File: config.mk
export PLATFORM = ihp-sg13g2
export DESIGN_NAME = pipe_ctrl
export DESIGN_NICKNAME = d
export VERILOG_FILES = /design/src/rtl/diaosi_types_pkg.sv /design/src/rtl/hazard_detect.sv /design/src/rtl/pipe_ctrl.sv
export SDC_FILE = /design/constraint.sdc
export NUM_CORES = 1
export LEC_CHECK = 0
export ABC_AREA = 1
export BUFFER_PORTS_ARGS = -buffer_cell sg13g2_buf_2
export CAP_MARGIN = 20
export CELL_PAD_IN_SITES_DETAIL_PLACEMENT = 1
export CELL_PAD_IN_SITES_GLOBAL_PLACEMENT = 1
export CORE_ASPECT_RATIO = 0.9
export CORE_MARGIN = 20
export CORE_UTILIZATION = 37
export CTS_CLUSTER_SIZE = 7
export DETAILED_ROUTE_END_ITERATION = 8
export PLACE_DENSITY_LB_ADDON = 0.1
export SLEW_MARGIN = 20
export SYNTH_ARGS = -nofsm -noshare
export SYNTH_HDL_FRONTEND = slang
export SYNTH_HIERARCHICAL = 1
export SYNTH_SLANG_ARGS = --single-unit
File: constraint.sdc
create_clock -name CLK -period 2.3 [get_ports CLK]
set_input_delay 0.46 -clock CLK [delete_from_list [all_inputs] [get_ports CLK]]
set_output_delay 0.46 -clock CLK [all_outputs]
set_load 0.02 [all_outputs]
File: src/rtl/diaosi_types_pkg.sv
// Shared types for the diaosi pipeline: next-PC select encoding and the
// pipeline-controller state.
// Purely declarative; no logic.
package diaosi_types_pkg;

  // Next-PC select carried down the pipe; anything but ADD4 is a redirect.
  typedef enum logic [1:0] {
    ADD4_DIAOSI   = 2'd0,
    BRANCH_DIAOSI = 2'd1,
    JUMP_DIAOSI   = 2'd2,
    JR_DIAOSI     = 2'd3
  } pcsrc_t;

  // Pipeline controller states.
  typedef enum logic [1:0] {
    RUN      = 2'd0,
    MEM_WAIT = 2'd1,
    HALTED   = 2'd2
  } pctrl_state_t;

endpackage

File: src/rtl/hazard_detect.sv
// Load-use hazard detector: flags an IF/ID source that matches an ID/EX load.
// Latency: purely combinational, zero cycles.
// Backpressure: none; the controller decides what to do with the flag.
module hazard_detect (
  input  logic       d_ren_o2,
  input  logic [4:0] wsel_o2,
  input  logic [4:0] rs_o1,
  input  logic [4:0] rt_o1,
  output logic       load_use
);

  // Register 0 is hardwired, so a load targeting it never creates a hazard.
  assign load_use = d_ren_o2 && (wsel_o2 != 5'd0) &&
                    ((wsel_o2 == rs_o1) || (wsel_o2 == rt_o1));

endmodule

File: src/rtl/pipe_ctrl.sv
// Pipeline controller: stage enables, bubble inserts, dmem gating, halt, perf counters.
// Latency: enables/flushes are combinational from state and inputs; state and counters update on CLK.
// Backpressure: a pending data access without dhit freezes every stage until dhit arrives.
module pipe_ctrl
  import diaosi_types_pkg::*;
#(
  parameter int CNT_W = 16
) (
  input  logic             CLK,
  input  logic             RST,
  input  logic             ihit,
  input  logic             dhit,
  input  logic             d_ren_o3,
  input  logic             d_wen_o3,
  input  pcsrc_t           PCSrc_o3,
  input  logic             halt_o3,
  input  logic             d_ren_o2,
  input  logic [4:0]       wsel_o2,
  input  logic [4:0]       rs_o1,
  input  logic [4:0]       rt_o1,
  output logic             pc_en,
  output logic             pipe1_en,
  output logic             pipe2_en,
  output logic             pipe3_en,
  output logic             pipe4_en,
  output logic             flush1,
  output logic             flush2,
  output logic             flush3,
  output logic             dmem_ren,
  output logic             dmem_wen,
  output logic             halt,
  output logic [CNT_W-1:0] stall_cnt,
  output logic [CNT_W-1:0] flush_cnt
);

  pctrl_state_t state;
  pctrl_state_t state_nxt;

  logic       mem_busy;
  logic       redirect;
  logic       load_use;
  logic [4:0] en;   // {pc, pipe1, pipe2, pipe3, pipe4}
  logic [2:0] fl;   // {flush1, flush2, flush3}

  assign mem_busy = d_ren_o3 | d_wen_o3;
  assign redirect = (PCSrc_o3 != ADD4_DIAOSI);

  hazard_detect u_hazard_detect (
    .d_ren_o2 (d_ren_o2),
    .wsel_o2  (wsel_o2),
    .rs_o1    (rs_o1),
    .rt_o1    (rt_o1),
    .load_use (load_use)
  );

  assign {pc_en, pipe1_en, pipe2_en, pipe3_en, pipe4_en} = en;
  assign {flush1, flush2, flush3} = fl;

  // Enables, flushes, dmem gating and next state; everything is forced low during reset.
  always_comb begin
    en        = 5'b00000;
    fl        = 3'b000;
    dmem_ren  = 1'b0;
    dmem_wen  = 1'b0;
    halt      = 1'b0;
    state_nxt = state;
    if (!RST) begin
      dmem_ren = d_ren_o3;
      dmem_wen = d_wen_o3;
      case (state)
        RUN: begin
          if (halt_o3) begin
            halt      = 1'b1;
            state_nxt = HALTED;
          end else if (mem_busy && !dhit) begin
            state_nxt = MEM_WAIT;
          end else if (redirect) begin
            en = 5'b11111;
            fl = 3'b111;
          end else if (load_use) begin
            // Hold PC and IF/ID, bubble into ID/EX so the load can retire.
            en = 5'b00111;
            fl = 3'b010;
          end else if (!ihit) begin
            // Hold PC, let older instructions drain, bubble into IF/ID.
            en = 5'b01111;
            fl = 3'b100;
          end else begin
            en = 5'b11111;
          end
        end
        MEM_WAIT: begin
          if (dhit) begin
            en        = 5'b11111;
            state_nxt = RUN;
          end
        end
        HALTED: begin
          halt     = 1'b1;
          dmem_ren = 1'b0;
          dmem_wen = 1'b0;
        end
        default: state_nxt = RUN;
      endcase
    end
  end

  // State register and saturating stall/flush counters.
  always_ff @(posedge CLK) begin
    if (RST) begin
      state     <= RUN;
      stall_cnt <= '0;
      flush_cnt <= '0;
    end else begin
      state <= state_nxt;
      if ((state != HALTED) && !pc_en && (stall_cnt != '1))
        stall_cnt <= stall_cnt + CNT_W'(1);
      if ((|fl) && (flush_cnt != '1))
        flush_cnt <= flush_cnt + CNT_W'(1);
    end
  end

endmodule

File: ihp-sg13g2_excerpts/config.mk
# From ihp-sg13g2/config.mk (excerpt)
# A value set with ?= is a default, which the design's own settings replace.
export DONT_USE_CELLS += \
sg13g2_lgcp_1 \
sg13g2_sighold \
sg13g2_slgcp_1 \
sg13g2_dfrbp_2
export CORE_MARGIN ?= 17.5
export PLACE_DENSITY ?= 0.65
export MIN_ROUTING_LAYER    ?= Metal2
export MAX_ROUTING_LAYER    ?= Metal5
File: ihp-sg13g2_excerpts/tech.lef
# From ihp-sg13g2/lef/sg13g2_tech.lef (excerpt)
LAYER Metal1
  TYPE ROUTING ;
  DIRECTION HORIZONTAL ;
  PITCH 0.42 ;
  WIDTH 0.16 ;
END Metal1
LAYER Metal2
  TYPE ROUTING ;
  DIRECTION VERTICAL ;
  PITCH 0.48 ;
  WIDTH 0.20 ;
END Metal2
LAYER Metal3
  TYPE ROUTING ;
  DIRECTION HORIZONTAL ;
  PITCH 0.42 ;
  WIDTH 0.20 ;
END Metal3
LAYER Metal4
  TYPE ROUTING ;
  DIRECTION VERTICAL ;
  PITCH 0.48 ;
  WIDTH 0.20 ;
END Metal4
LAYER Metal5
  TYPE ROUTING ;
  DIRECTION HORIZONTAL ;
  PITCH 0.42 ;
  WIDTH 0.20 ;
END Metal5
# From ihp-sg13g2/lef/sg13g2_stdcell.lef (excerpt)
SITE CoreSite
  CLASS CORE ;
  SIZE 0.48 BY 3.78 ;
END CoreSite
File: ihp-sg13g2_excerpts/setRC.tcl
# From ihp-sg13g2/setRC.tcl (excerpt)
# Resistance in kohm and capacitance in pF, per um of wire. Final timing uses extracted values instead.
set_layer_rc -layer Metal2 -resistance 2.53519E-03 -capacitance 1.69121E-04
set_layer_rc -layer Metal3 -resistance 1.54329E-03 -capacitance 1.82832E-04
set_layer_rc -layer Metal4 -resistance 6.31424E-04 -capacitance 1.66454E-04
set_layer_rc -layer Metal5 -resistance 6.84051E-04 -capacitance 8.57431E-05
set_wire_rc -signal -resistance 2.07259E-03 -capacitance 1.73072E-04
set_wire_rc -clock -resistance 2.48603E-03 -capacitance 1.44812E-04
File: ihp-sg13g2_excerpts/cells.lib
/* An excerpt, not the whole library; the values are those that the flow read. Cells: for some kinds
   of gate, the type with the most total area after synthesis of the first run. It also covers part
   of the worst setup path after layout of the first run. Delay tables are given for some arcs of
   that path. The other tables are samples, cut to their first index points. Everything else is left
   out. */
/* ihp-sg13g2/lib/sg13g2_stdcell_typ_1p20V_25C.lib */
library (sg13g2_stdcell_typ_1p20V_25C) {
  delay_model : table_lookup;
  capacitive_load_unit (1,pf);
  leakage_power_unit : "1pW";
  time_unit : "1ns";
  voltage_unit : "1V";
  input_threshold_pct_fall : 50;
  input_threshold_pct_rise : 50;
  nom_temperature : 25;
  nom_voltage : 1.2;
  output_threshold_pct_fall : 50;
  output_threshold_pct_rise : 50;
  slew_lower_threshold_pct_fall : 20;
  slew_lower_threshold_pct_rise : 20;
  slew_upper_threshold_pct_fall : 80;
  slew_upper_threshold_pct_rise : 80;
  operating_conditions (sg13g2_stdcell_typ_1p20V_25C) {
    process : 1;
    temperature : 25;
    voltage : 1.2;
  }
  lu_table_template (TIMING_DELAY_7x7ds1) {
    variable_1 : input_net_transition;
    variable_2 : total_output_net_capacitance;
  }
  power_lut_template (passive_POWER_7x1ds1) {
    variable_1 : input_transition_time;
  }
  cell (sg13g2_a21oi_1) {
    area : 9.072;
    cell_leakage_power : 114.477;
    pin (Y) {
      direction : "output";
      function : "!((A1*A2)+B1)";
    }
    pin (A1) {
      direction : "input";
      capacitance : 0.00301392;
      rise_capacitance : 0.00298592;
      fall_capacitance : 0.00304192;
    }
    pin (A2) {
      direction : "input";
      capacitance : 0.00304949;
      rise_capacitance : 0.00309582;
      fall_capacitance : 0.00300316;
    }
    pin (B1) {
      direction : "input";
      capacitance : 0.00287829;
      rise_capacitance : 0.0029488;
      fall_capacitance : 0.00280779;
    }
  }
  cell (sg13g2_dfrbpq_1) {
    area : 48.9888;
    cell_leakage_power : 510.516;
    pin (Q) {
      direction : "output";
      function : "IQ";
    }
    pin (CLK) {
      direction : "input";
      capacitance : 0.00276968;
      rise_capacitance : 0.00296935;
      fall_capacitance : 0.00253673;
      internal_power () {
        rise_power (passive_POWER_7x1ds1) {
          index_1 ("0.0186, 0.0966, 0.174");
          values ( \
            "0.0110468, 0.0106605, 0.0106869" \
          );
        }
      }
    }
    pin (D) {
      direction : "input";
      capacitance : 0.00141962;
      rise_capacitance : 0.00140953;
      fall_capacitance : 0.00142972;
    }
    pin (RESET_B) {
      direction : "input";
      capacitance : 0.00508666;
      rise_capacitance : 0.00509659;
      fall_capacitance : 0.00507838;
    }
    ff (IQ,IQN) {
      clear : "RESET_B'";
      clocked_on : "CLK";
      next_state : "D";
    }
  }
  cell (sg13g2_nand2_1) {
    area : 7.2576;
    cell_leakage_power : 81.2456;
    pin (Y) {
      direction : "output";
      function : "!(A*B)";
    }
    pin (A) {
      direction : "input";
      capacitance : 0.00288593;
      rise_capacitance : 0.00292764;
      fall_capacitance : 0.00284422;
    }
    pin (B) {
      direction : "input";
      capacitance : 0.00297812;
      rise_capacitance : 0.00309603;
      fall_capacitance : 0.0028602;
    }
  }
  cell (sg13g2_nand3_1) {
    area : 9.072;
    pin (Y) {
      direction : "output";
      function : "!(A*B*C)";
      timing () {
        related_pin : "A";
        timing_sense : negative_unate;
        timing_type : combinational;
        cell_fall (TIMING_DELAY_7x7ds1) {
          index_1 ("0.0186, 0.0966, 0.174, 0.3294, 0.6408, 1.263, 2.5074");
          index_2 ("0.001, 0.0234, 0.039, 0.0648, 0.108, 0.18, 0.3");
          values ( \
            "0.0439296, 0.180243, 0.273306, 0.426913, 0.684112, 1.11264, 1.82685", \
            "0.0694206, 0.217081, 0.310674, 0.464647, 0.722055, 1.15111, 1.86538", \
            "0.0856332, 0.252329, 0.347774, 0.502035, 0.759518, 1.18809, 1.90242", \
            "0.108146, 0.311207, 0.416124, 0.575859, 0.834069, 1.2623, 1.97746", \
            "0.140848, 0.401689, 0.527262, 0.708536, 0.98259, 1.41476, 2.12781", \
            "0.187646, 0.531913, 0.692326, 0.915855, 1.23504, 1.70455, 2.43509", \
            "0.254861, 0.712685, 0.926169, 1.21319, 1.61689, 2.17871, 2.99382" \
          );
        }
      }
    }
    pin (A) {
      direction : "input";
      capacitance : 0.00287977;
      rise_capacitance : 0.00291574;
      fall_capacitance : 0.0028438;
    }
    pin (B) {
      direction : "input";
      capacitance : 0.00300949;
      rise_capacitance : 0.00311491;
      fall_capacitance : 0.00290407;
    }
    pin (C) {
      direction : "input";
      capacitance : 0.00297917;
      rise_capacitance : 0.00310025;
      fall_capacitance : 0.00285809;
    }
  }
  cell (sg13g2_nor2_1) {
    area : 7.2576;
    cell_leakage_power : 82.9235;
    pin (Y) {
      direction : "output";
      function : "!(A+B)";
    }
    pin (A) {
      direction : "input";
      capacitance : 0.00304068;
      rise_capacitance : 0.00301218;
      fall_capacitance : 0.00306918;
    }
    pin (B) {
      direction : "input";
      capacitance : 0.00291906;
      rise_capacitance : 0.00299277;
      fall_capacitance : 0.00284534;
    }
  }
  cell (sg13g2_nor3_2) {
    area : 16.3296;
    pin (Y) {
      direction : "output";
      function : "!(A+B+C)";
      timing () {
        related_pin : "C";
        timing_sense : negative_unate;
        timing_type : combinational;
        cell_rise (TIMING_DELAY_7x7ds1) {
          index_1 ("0.0186, 0.0966, 0.174, 0.3294, 0.6408, 1.263, 2.5074");
          index_2 ("0.001, 0.0468, 0.078, 0.1296, 0.216, 0.36, 0.6");
          values ( \
            "0.0462979, 0.253526, 0.390759, 0.617562, 0.997037, 1.62928, 2.68308", \
            "0.0695274, 0.282839, 0.420789, 0.648393, 1.02916, 1.66096, 2.71514", \
            "0.0837911, 0.313448, 0.451341, 0.678827, 1.05892, 1.69223, 2.74592", \
            "0.103388, 0.372808, 0.514885, 0.74282, 1.1224, 1.75539, 2.80949", \
            "0.131708, 0.469908, 0.631673, 0.872589, 1.25616, 1.88833, 2.94145", \
            "0.171893, 0.606864, 0.806901, 1.08925, 1.50625, 2.1514, 3.20189", \
            "0.229713, 0.794729, 1.05377, 1.40776, 1.91268, 2.63493, 3.73142" \
          );
        }
      }
    }
    pin (A) {
      direction : "input";
      capacitance : 0.00575969;
      rise_capacitance : 0.00569391;
      fall_capacitance : 0.00582547;
    }
    pin (B) {
      direction : "input";
      capacitance : 0.0057518;
      rise_capacitance : 0.00575015;
      fall_capacitance : 0.00575344;
    }
    pin (C) {
      direction : "input";
      capacitance : 0.00557185;
      rise_capacitance : 0.00574315;
      fall_capacitance : 0.00540054;
    }
  }
  cell (sg13g2_xnor2_1) {
    area : 14.5152;
    cell_leakage_power : 194.767;
    pin (Y) {
      direction : "output";
      function : "!(A^B)";
    }
    pin (A) {
      direction : "input";
      capacitance : 0.00562179;
      rise_capacitance : 0.00565498;
      fall_capacitance : 0.0055886;
    }
    pin (B) {
      direction : "input";
      capacitance : 0.00508831;
      rise_capacitance : 0.00510961;
      fall_capacitance : 0.00506701;
    }
  }
}
Use of the excerpt's cells after synthesis of the first run
Instances and area: dfrbpq_1 (number 34, area of all instances 1665.6 sq um); nand2_1 (number 56, area of all instances 406.4 sq um); nor2_1 (number 52, area of all instances 377.4 sq um); a21oi_1 (number 25, area of all instances 226.8 sq um); nand3_1 (number 24, area of all instances 217.7 sq um); xnor2_1 (number 15, area of all instances 217.7 sq um); nor3_2 (number 4, area of all instances 65.3 sq um); types not in the excerpt (17) (number 99, area of all instances 851.0 sq um); all cells (number 309, area of all instances 4028.0 sq um).

Cell delays on the worst setup path of the routed design of the first run
Extracted parasitics: loads include the wires, and delays are computed at the effective capacitance, not at the whole load.

Path kind: register to register. Clock arrival at the launching flip-flop: 0.2222 ns.

Arc by arc: dfrbpq_1 (pins CLK->Q, transitions rise->rise, input wire delay 0.0000 ns, input slew 0.0426 ns, load capacitance 0.0273 pF, arc delay 0.2440 ns, arrival at the output 0.4663 ns); nand2_2 (pins A->Y, transitions rise->fall, input wire delay 0.0003 ns, input slew 0.1166 ns, load capacitance 0.0164 pF, arc delay 0.0944 ns, arrival at the output 0.5610 ns); nor3_2 (pins C->Y, transitions fall->rise, input wire delay 0.0002 ns, input slew 0.0732 ns, load capacitance 0.0170 pF, arc delay 0.1364 ns, arrival at the output 0.6975 ns); nand4_1 (pins A->Y, transitions rise->fall, input wire delay 0.0001 ns, input slew 0.1416 ns, load capacitance 0.0170 pF, arc delay 0.2332 ns, arrival at the output 0.9308 ns); nor3_2 (pins C->Y, transitions fall->rise, input wire delay 0.0002 ns, input slew 0.2233 ns, load capacitance 0.0166 pF, arc delay 0.1722 ns, arrival at the output 1.1032 ns); nand4_1 (pins A->Y, transitions rise->fall, input wire delay 0.0002 ns, input slew 0.1580 ns, load capacitance 0.0159 pF, arc delay 0.2297 ns, arrival at the output 1.3332 ns); nor3_2 (pins C->Y, transitions fall->rise, input wire delay 0.0001 ns, input slew 0.2145 ns, load capacitance 0.0124 pF, arc delay 0.1488 ns, arrival at the output 1.4820 ns); nand3_1 (pins A->Y, transitions rise->fall, input wire delay 0.0001 ns, input slew 0.1342 ns, load capacitance 0.0181 pF, arc delay 0.1968 ns, arrival at the output 1.6789 ns); buf_1 (pins A->X, transitions fall->fall, input wire delay 0.0001 ns, input slew 0.1799 ns, load capacitance 0.0388 pF, arc delay 0.1988 ns, arrival at the output 1.8777 ns); nand3_1 (pins A->Y, transitions fall->rise, input wire delay 0.0003 ns, input slew 0.1261 ns, load capacitance 0.0035 pF, arc delay 0.0641 ns, arrival at the output 1.9422 ns); nand2_1 (pins A->Y, transitions rise->fall, input wire delay 0.0000 ns, input slew 0.0511 ns, load capacitance 0.0038 pF, arc delay 0.0524 ns, arrival at the output 1.9946 ns); nor2_1 (pins B->Y, transitions fall->rise, input wire delay 0.0000 ns, input slew 0.0480 ns, load capacitance 0.0046 pF, arc delay 0.0658 ns, arrival at the output 2.0604 ns).

Arrival time: 2.0604 ns. Data required time: 2.3966 ns. Setup slack: 0.3361 ns.

==> impl_metrics.json, run 1 <==
{
  "drcViolationCount": 0,
  "wl_metal2_mm": 4.669,
  "cts_tree": "built",
  "antenna_found_initial": 0,
  "crit_start": "stall_cnt[0]$_SDFFE_PP0P_",
  "worstHoldStart": "flush_cnt[8]$_SDFFE_PP0P_",
  "fin_crit_sh_pct": 85.39,
  "fmax_mhz": 509.2,
  "ir_worst_vdd_mv": 6.316,
  "slew_headroom_pct": 89.05,
  "io_buffers": 67,
  "layout-drive-gt1-share_pct": 22.14,
  "totalWireLength_mm": 8.833,
  "maxSlewViolCount": 0,
  "num_io_pins": 68,
  "power.total_mw": 1.373,
  "antennaDiodeCount": 0,
  "ys.flop_type": "dfrbpq_1",
  "syn_area_mm2": 0.004028,
  "slowest_delay_ps": 240,
  "drt_iter0_drc": 82,
  "drv_cap": 0,
  "gp_congestion": 0.5451,
  "avgViaCountPerCell": 4.951,
  "skew_ps": 4.794,
  "cpMostUsedCell": "nor3_2",
  "grt_overflow": 0,
  "cts_max_level": 3,
  "synthTopCellsByArea": "dfrbpq_1, nand2_1, nor2_1",
  "ys.warnings.count": 4,
  "combinationalPowerShare_pct": 15.0,
  "yosysSeqAreaShare_pct": 41.35,
  "wl_metal3_mm": 4.151,
  "hold_viol_final": 0,
  "num-nets-final": 450,
  "yosysMostFrequentCell": "nand2_1",
  "dp_hpwl_mm": 7.100,
  "wl_metal4_um": 13,
  "swShare_pct": 21.72,
  "yosysUniqueCellTypes": 24,
  "antenna_left": 0,
  "insertion_delay_ps": 220,
  "die-area_mm2": 0.02085,
  "vias": 2124,
  "die_w_um": 150.0,
  "p_per_area_mw_per_mm2": 273.1,
  "start_kind": "flop",
  "required_ps": 2400,
  "wl_per_cell_um": 20.59,
  "setup_tns_ps": 0,
  "avgSynthCellArea_um2": 13.04,
  "yosys.area.top_type_share_pct": 41.35,
  "grt_pass1_vias": 2333,
  "start_util_pct": 38.95,
  "cts_buffer_depth": 2,
  "n_tap_cell": 0,
  "seq_power_share_pct": 62.8,
  "drv_fanout": 0,
  "status": "finished clean",
  "post_cts_resized": 0,
  "grt_usage_pct": 6.024,
  "r2r_start": "stall_cnt[0]$_SDFFE_PP0P_",
  "clkSinkCount": 34,
  "grt_pass1_wl_mm": 14.20,
  "synth_seq_cells": 34,
  "period_needed_ps": 1964,
  "core_region_area_mm2": 0.01034,
  "hold_buffers": 0,
  "dieHeight_um": 139.0,
  "endpoint_kind": "flop",
  "cts_setup_buffers": 0,
  "p_leak_nw": 303.4,
  "netlist_instances": 309,
  "syn_to_final_growth_pct": 24.82,
  "critPathMaxFanout": 8,
  "path_cells": "nand2_2 -> nor3_2 -> nand4_1 -> nor3_2 -> nand4_1 -> nor3_2 -> nand3_1 -> buf_1 -> nand3_1 -> nand2_1 -> nor2_1",
  "clk_pin_slew_worst_paths_ps": 40,
  "p_int_mw": 1.074,
  "worst_pin_slew_ps": 274.6,
  "rsz0062_at_grt": "no",
  "holdPathStages": 2,
  "setup_viol": 0,
  "criticalPathCategory": "reg -> reg",
  "yosysTopAreaCell": "dfrbpq_1",
  "critical_path.slowest_cell": "dfrbpq_1",
  "root_buffer": "buf_4",
  "yosys-top-cells-count": "nand2_1, nor2_1, inv_1",
  "r2r_cells": 11,
  "core.rowCount": 25,
  "first_pass_iters": 4,
  "cts_buffers": 9,
  "p_clk_share_pct": 22.2,
  "grt_max_degree": 9,
  "switchingPower_mw": 0.2981,
  "crit_arrival_ps": 2060,
  "min_path_type": "reg -> reg"
}
-- cells in the final DEF (no fill, tap or decap) --
master,instances
nor3_1,9
nor2_1,52
xnor2_1,15
o21ai_1,7
xor2_1,4
and2_1,2
buf_1,15
inv_2,2
inv_1,42
nand2_1,56
nor3_2,4
nand2b_1,5
nor2b_2,1
buf_2,67
buf_4,9
dfrbpq_1,34
a21oi_1,25
tiehi,34
nand3_1,24
and3_1,2
nor2_2,4
nand4_1,3
nand2_2,8
nor2b_1,5
-- sequential cells by signal (all words and copies together) (netlist names) --
register and cells:
stall_cnt 16, state 2, flush_cnt 16
-- power groups by stage --
stage	registers, mW	clock network (mW)	logic [mW]
finish	0.862	0.305	0.206
global route	0.865	0.347	0.233
CTS	0.863	0.321	0.209
detailed placement	0.873	0	0.208
global placement	0.872	0	0.204
floorplan	0.885	0	0.116
-- cell families (layout without fill, tap and decap cells) --
kind of cell	after synthesis	count (layout)	synth area share, %
buf+inv	48	135	8.198
simple gates	175	175	36.22
flops	34	34	41.35
other cells	1	34	0.1802
xor+xnor	19	19	6.847
compound gates	32	32	7.207
-- final cells by class --
class	count	area [um2]
fillers	818	5314
multi-input cells	226	2025
flip-flops and latches	34	1666
repair buffers	82	716.7
tie cells	34	246.8
inverters	38	210.5
clock buffers	9	130.6
clock inverters	6	32.66
-- per-layer routing --
layer   up-vias  track usage (%)  share of wire [%]
Metal3        4            10.38                 47
Metal5        -                0                  0
Metal2      924            14.06                 53
Metal1     1196                -                  -
Metal4        0                0               0.15
-- final timing paths --
kind	end	slack, ps
worst max-delay path	stall_cnt[7]$_SDFFE_PP0P_	340
worst min-delay path	flush_cnt[8]$_SDFFE_PP0P_	320
worst max register to register	stall_cnt[7]$_SDFFE_PP0P_	340
worst min register to register	flush_cnt[8]$_SDFFE_PP0P_	320
-- per-stage QoR --
stage               utilization (%)  instance area (um2)  std cells  worst slack [ps]  hold slack, ps
floorplan                         -                 4267        342             417.2           272.0
global placement              47.04                 4864        414             285.9           312.5
detailed placement            47.04                 4864        414             226.6           312.6
CTS                           48.61                 5028        429             331.2           324.2
global route                  48.61                 5028        429             71.15           343.8
finish                        48.61                 5028        429             336.1           321.9
-- worst max-delay path: cells and delay by family, from the launching register on --
kind | cells | cell delay [ps]
buf+inv | 1 | 200
flops | 1 | 240
simple gates | 10 | 1390
(Power assumes the default switching activity.)
==> run 2: changes to the inputs <==
--- a/config.mk
+++ b/config.mk
@@ -12,7 +12,7 @@
 export CELL_PAD_IN_SITES_GLOBAL_PLACEMENT = 1
 export CORE_ASPECT_RATIO = 0.9
 export CORE_MARGIN = 20
-export CORE_UTILIZATION = 37
+export CORE_UTILIZATION = 34
 export CTS_CLUSTER_SIZE = 7
 export DETAILED_ROUTE_END_ITERATION = 8
 export PLACE_DENSITY_LB_ADDON = 0.1
==> constraint.sdc (replaced) <==
create_clock -name CLK -period 2.3 [get_ports CLK]
set_input_delay 0.46 -clock CLK [delete_from_list [all_inputs] [get_ports CLK]]
set_output_delay 0.46 -clock CLK [all_outputs]
set_load 0.05 [all_outputs]
==> run 2 against run 1 <==
Effect of this change: cell area grew 0.14%; non-clock buffer count increased by 1; sequential cell count did not move; largest power group unchanged.
==> impl_metrics.json, run 2 (synthesis gave the netlist of run 1 again) <==
{
  "clkSinkCount": 34,
  "cp.depth": 12,
  "cts_max_level": 3,
  "syn_to_final_growth_pct": 25.00,
  "status": "finished clean",
  "mostFrequentLayoutCell": "buf_2",
  "core_region_area_mm2": 0.01123,
  "vias": 2089,
  "critical_path.slowest_cell": "nand4_1",
  "root_buffer": "buf_4",
  "drv_cap": 0,
  "ir_worst_vdd_mv": 2.595,
  "endpoint_kind": "flop",
  "dieHeight_um": 143.3,
  "die-area_mm2": 0.02217,
  "critPathMaxFanout": 8,
  "criticalPathCategory": "reg -> reg",
  "grt_max_degree": 9,
  "worst_pin_slew_ps": 236.1,
  "grt_pass1_wl_mm": 13.73,
  "skew_ps": 5.858,
  "slew_headroom_pct": 90.59,
  "holdWs_ps": 317.2,
  "post_cts_resized": 0,
  "r2r_cells": 12,
  "largestRegisters": "flush_cnt (16), stall_cnt (16), state (2)",
  "hold_buffers": 0,
  "io_buffers": 67,
  "grt_pass1_vias": 2330,
  "maxSlewViolCount": 0,
  "fin_crit_sh_pct": 86.77,
  "drt_iter0_drc": 61,
  "rsz0062_at_grt": "no",
  "dp_hpwl_mm": 6.932,
  "layout-drive-gt1-share_pct": 22.09,
  "power.total_mw": 1.411,
  "ff2ff_setup_slack_ps": 300,
  "fmax_mhz": 501.0,
  "totalWireLength_mm": 8.462,
  "antennaDiodeCount": 0,
  "busiest_layer": "Metal2",
  "r2r_start": "stall_cnt[0]$_SDFFE_PP0P_",
  "cts_buffer_depth": 2,
  "insertion_delay_ps": 220,
  "fill_cells": 875,
  "whs_endpoint": "flush_cnt[11]$_SDFFE_PP0P_",
  "drv_fanout": 0,
  "required_ps": 2400,
  "num_io_pins": 68,
  "holdPathStages": 2,
  "dpl.cell_count": 415,
  "gp_congestion": 0.5369,
  "setup_tns_ps": 0,
  "first_pass_iters": 4,
  "cts_buffers": 9,
  "final_cell_mix": "buf_2, nand2_1, nor2_1, inv_1",
  "p_per_area_mw_per_mm2": 280.2,
  "avgViaCountPerCell": 4.858,
  "setup_viol": 0,
  "crit_arrival_ps": 2100,
  "n_tap_cell": 0,
  "path_buf_inv": 2,
  "cts_setup_buffers": 0,
  "slowest_delay_ps": 250,
  "wl_per_cell_um": 19.68,
  "num-nets-final": 451,
  "core.rowCount": 26,
  "cp_top_family": "simple AND/OR/NAND/NOR gates",
  "worstHoldStart": "flush_cnt[11]$_SDFFE_PP0P_",
  "die_w_um": 154.7,
  "grt_use_metal3_pct": 9.386,
  "cpMostUsedCell": "nor3_2",
  "drcViolationCount": 0,
  "stdcell_count": 430,
  "start_util_pct": 35.88,
  "cts_tree": "built",
  "antenna_found_initial": 0,
  "clk_pin_slew_worst_paths_ps": 40,
  "start_kind": "flop",
  "grt_usage_pct": 5.494,
  "period_needed_ps": 1996,
  "r2r-end": "stall_cnt[6]$_SDFFE_PP0P_",
  "path_cells": "nand2_2 -> nor3_2 -> nand4_1 -> nor3_2 -> nand4_1 -> nor3_2 -> nand3_1 -> nand2_2 -> inv_2 -> buf_1 -> nor2_1 -> nor2_1",
  "p_leak_nw": 358.9,
  "antenna_left": 0,
  "hold_viol_final": 0,
  "min_path_type": "reg -> reg",
  "grt_overflow": 0,
  "use_metal2_pct": 13.05,
  "gr-usage-metal4_pct": 0
}
## run 2: changes by cell type in the layout (fill, tap and decap cells not counted)
cell   previous run  this run
buf_1            15        16
## run 2: power by group
part,switching [mW],internal (mW)
Sequential,0.0203,0.842
Combinational,0.168,0.0833
Clock,0.146,0.151
## run 2: final cells by class
class                           instances  area [um2]  share of cell area (%)
Sequential cell                        34        1666                   33.08
Timing Repair Buffer                   83       723.9                   14.38
Tie cell                               34       246.8                   4.901
Multi-Input combinational cell        226        2025                   40.22
Clock buffer                            9       130.6                   2.595
Inverter                               38       210.5                   4.180
Clock inverter                          6       32.66                  0.6486
## run 2: layer usage
metal	vias to the layer above	wire, um
Metal5	-	0
Metal4	0	9
Metal3	2	4025
Metal2	887	4426
Metal1	1200	-
## run 2: how the worst max path moves through the flow
stage,startpoint,end,slack [ps]
floorplan,rt_o1[2],stall_cnt[10]$_SDFFE_PP0P_,220
CTS,stall_cnt[0]$_SDFFE_PP0P_,stall_cnt[1]$_SDFFE_PP0P_,280
finish,stall_cnt[0]$_SDFFE_PP0P_,stall_cnt[6]$_SDFFE_PP0P_,300
detailed placement,wsel_o2[0],stall_cnt[0]$_SDFFE_PP0P_,180
global route,stall_cnt[1]$_SDFFE_PP0P_,stall_cnt[6]$_SDFFE_PP0P_,50
global placement,wsel_o2[0],stall_cnt[4]$_SDFFE_PP0P_,200
## run 2: worst reg2reg max path, stage delays in order (launching register included)
cell and delay (ps):
dfrbpq_1 240, nand2_2 90, nor3_2 140, nand4_1 240, nor3_2 180, nand4_1 250, nor3_2 150, nand3_1 180
nand2_2 90, inv_2 40, buf_1 140, nor2_1 80, nor2_1 50
## run 2: through the flow
step	setup WS [ps]	utilization, %	instance area, um2
5_1_grt	49.60	44.84	5035
4_1_cts	276.5	44.84	5035
6_report	304.2	44.84	5035
2_1_floorplan	219.0	-	4267
3_3_place_gp	199.5	43.39	4872
3_5_place_dp	182.6	43.39	4872
==> run 3: changes to the inputs <==
==> constraint.sdc (replaced) <==
create_clock -name CLK -period 2.4 [get_ports CLK]
set_input_delay 0.48 -clock CLK [delete_from_list [all_inputs] [get_ports CLK]]
set_output_delay 0.48 -clock CLK [all_outputs]
set_load 0.05 [all_outputs]
==> run 3 against run 2 <==
Effect of this change: die area is the same; total power shrank 4.0%; via count grew 2.5%; core utilization shrank 0.11 points; hold slack gained 2.5 ps; first-iteration DRC count grew 59%; sequential cell count is the same; clock-buffer cell count is the same; sequential share of layout area grew 0.084 points; non-clock buffer count shrank 2; clock skew shrank 1.7 ps; global-route usage grew 0.082 points; critical path type unchanged; largest power group unchanged.
==> impl_metrics.json, run 3 (synthesis gave the netlist of run 1 again) <==
{
  "first_pass_iters": 4,
  "vias": 2141,
  "root_buffer": "buf_4",
  "antenna_left": 0,
  "endpoint_kind": "flop",
  "slew_headroom_pct": 90.37,
  "skew_ps": 4.108,
  "io_buffers": 67,
  "dieHeight_um": 143.3,
  "cts_setup_buffers": 0,
  "antenna_found_initial": 0,
  "grt_use_metal3_pct": 9.212,
  "setup_viol": 0,
  "cts_buffer_depth": 2,
  "fin_crit_sh_pct": 85.35,
  "antennaDiodeCount": 0,
  "setup_tns_ps": 0,
  "status": "finished clean",
  "period_needed_ps": 2048,
  "power.total_mw": 1.354,
  "start_kind": "flop",
  "syn_to_final_growth_pct": 24.68,
  "grt_pass1_wl_mm": 13.86,
  "num_io_pins": 68,
  "gp_congestion": 0.5361,
  "hold_buffers": 0,
  "start_util_pct": 35.88,
  "cts_buffers": 9,
  "drt_iter0_drc": 97,
  "rsz0062_at_grt": "no",
  "required_ps": 2510,
  "largestRegisters": "flush_cnt (16), stall_cnt (16), state (2)",
  "avgViaCountPerCell": 5.002,
  "wl_per_cell_um": 20.03,
  "fmax_mhz": 488.2,
  "ir_worst_vdd_mv": 5.162,
  "crit_arrival_ps": 2160,
  "cts_tree": "built",
  "totalWireLength_mm": 8.573,
  "drv_cap": 0,
  "grt_usage_pct": 5.576,
  "insertion_delay_ps": 230,
  "grt_overflow": 0,
  "busiest_layer": "Metal2",
  "criticalPathCategory": "reg -> reg",
  "post_cts_resized": 0,
  "hold_viol_final": 0,
  "worst_pin_slew_ps": 241.4,
  "dp_hpwl_mm": 7.096,
  "grt_max_degree": 9,
  "use_metal2_pct": 13.67,
  "core_region_area_mm2": 0.01123,
  "min_path_type": "reg -> reg",
  "die_w_um": 154.7,
  "drv_fanout": 0,
  "maxSlewViolCount": 0,
  "die-area_mm2": 0.02217,
  "mostFrequentLayoutCell": "buf_2",
  "clk_pin_slew_worst_paths_ps": 40,
  "n_tap_cell": 0,
  "p_leak_nw": 364.7,
  "gr-usage-metal4_pct": 0,
  "core.rowCount": 26,
  "p_per_area_mw_per_mm2": 269.7,
  "critPathMaxFanout": 8,
  "grt_pass1_vias": 2285,
  "drcViolationCount": 0,
  "num-nets-final": 449,
  "layout-drive-gt1-share_pct": 22.43,
  "cts_max_level": 3,
  "final_cell_mix": "buf_2, nand2_1, nor2_1, inv_1",
  "fin_util_pct": 44.73,
  "clkSinkCount": 34
}
==> run 3: cell count changes in the layout (fill, tap and decap cells not counted), sizes merged <==
cell / delta
buf: -2
==> run 3: final cells by class <==
cell class | instances | area, um2
Clock buffer | 9 | 130.6
Tie cell | 34 | 246.8
Sequential cell | 34 | 1666
Fill cell | 862 | 6205
Timing Repair Buffer | 81 | 711.2
Multi-Input combinational cell | 226 | 2025
Clock inverter | 6 | 32.66
Inverter | 38 | 210.5
==> run 3: worst max-delay path, cell delays in order, from the launching register on <==
cell and delay [ps]:
dfrbpq_1 240, nand2_2 100, nor3_2 140, nand4_1 230, nor3_2 180, nand4_1 250, nor3_2 150, nand3_1 220
nand2_2 100, inv_2 50, buf_1 150, nor2_1 80, nor2_1 50
==> run 3: through the flow <==
stage                     hold WS (ps)  setup WS [ps]  instance area (um2)  cells
after global placement           308.8          307.6                 4859    413
after detailed placement         309.0          260.6                 4859    413
after global routing             339.1          70.09                 5022    428
final                            319.7          351.7                 5022    428
after floorplan                  272.0          299.0                 4267    342
after CTS                        320.5          312.1                 5022    428
==> run 3: where the power goes <==
part	total (mW)	switching (mW)	internal, mW
registers	0.826	0.0199	0.807
logic	0.239	0.160	0.0791
clock network	0.289	0.144	0.145
total	1.35	0.324	1.03
==> run 3: layer usage <==
layer   wire length, um  share of wire, %  up-vias
Metal1                -                 -     1199
Metal4               47              0.55        0
Metal5                0                 0        -
Metal3             3996                47       10
Metal2             4530                53      932
==> run 3: path summary, 6_finish.rpt <==
check | start | end | slack (ps) | depth (start not counted)
worst min-delay path | flush_cnt[14]$_SDFFE_PP0P_ | flush_cnt[14]$_SDFFE_PP0P_ | 320 | 2
worst max register to register | stall_cnt[1]$_SDFFE_PP0P_ | stall_cnt[0]$_SDFFE_PP0P_ | 350 | 12
worst max-delay path | stall_cnt[1]$_SDFFE_PP0P_ | stall_cnt[0]$_SDFFE_PP0P_ | 350 | 12
worst min register to register | flush_cnt[14]$_SDFFE_PP0P_ | flush_cnt[14]$_SDFFE_PP0P_ | 320 | 2
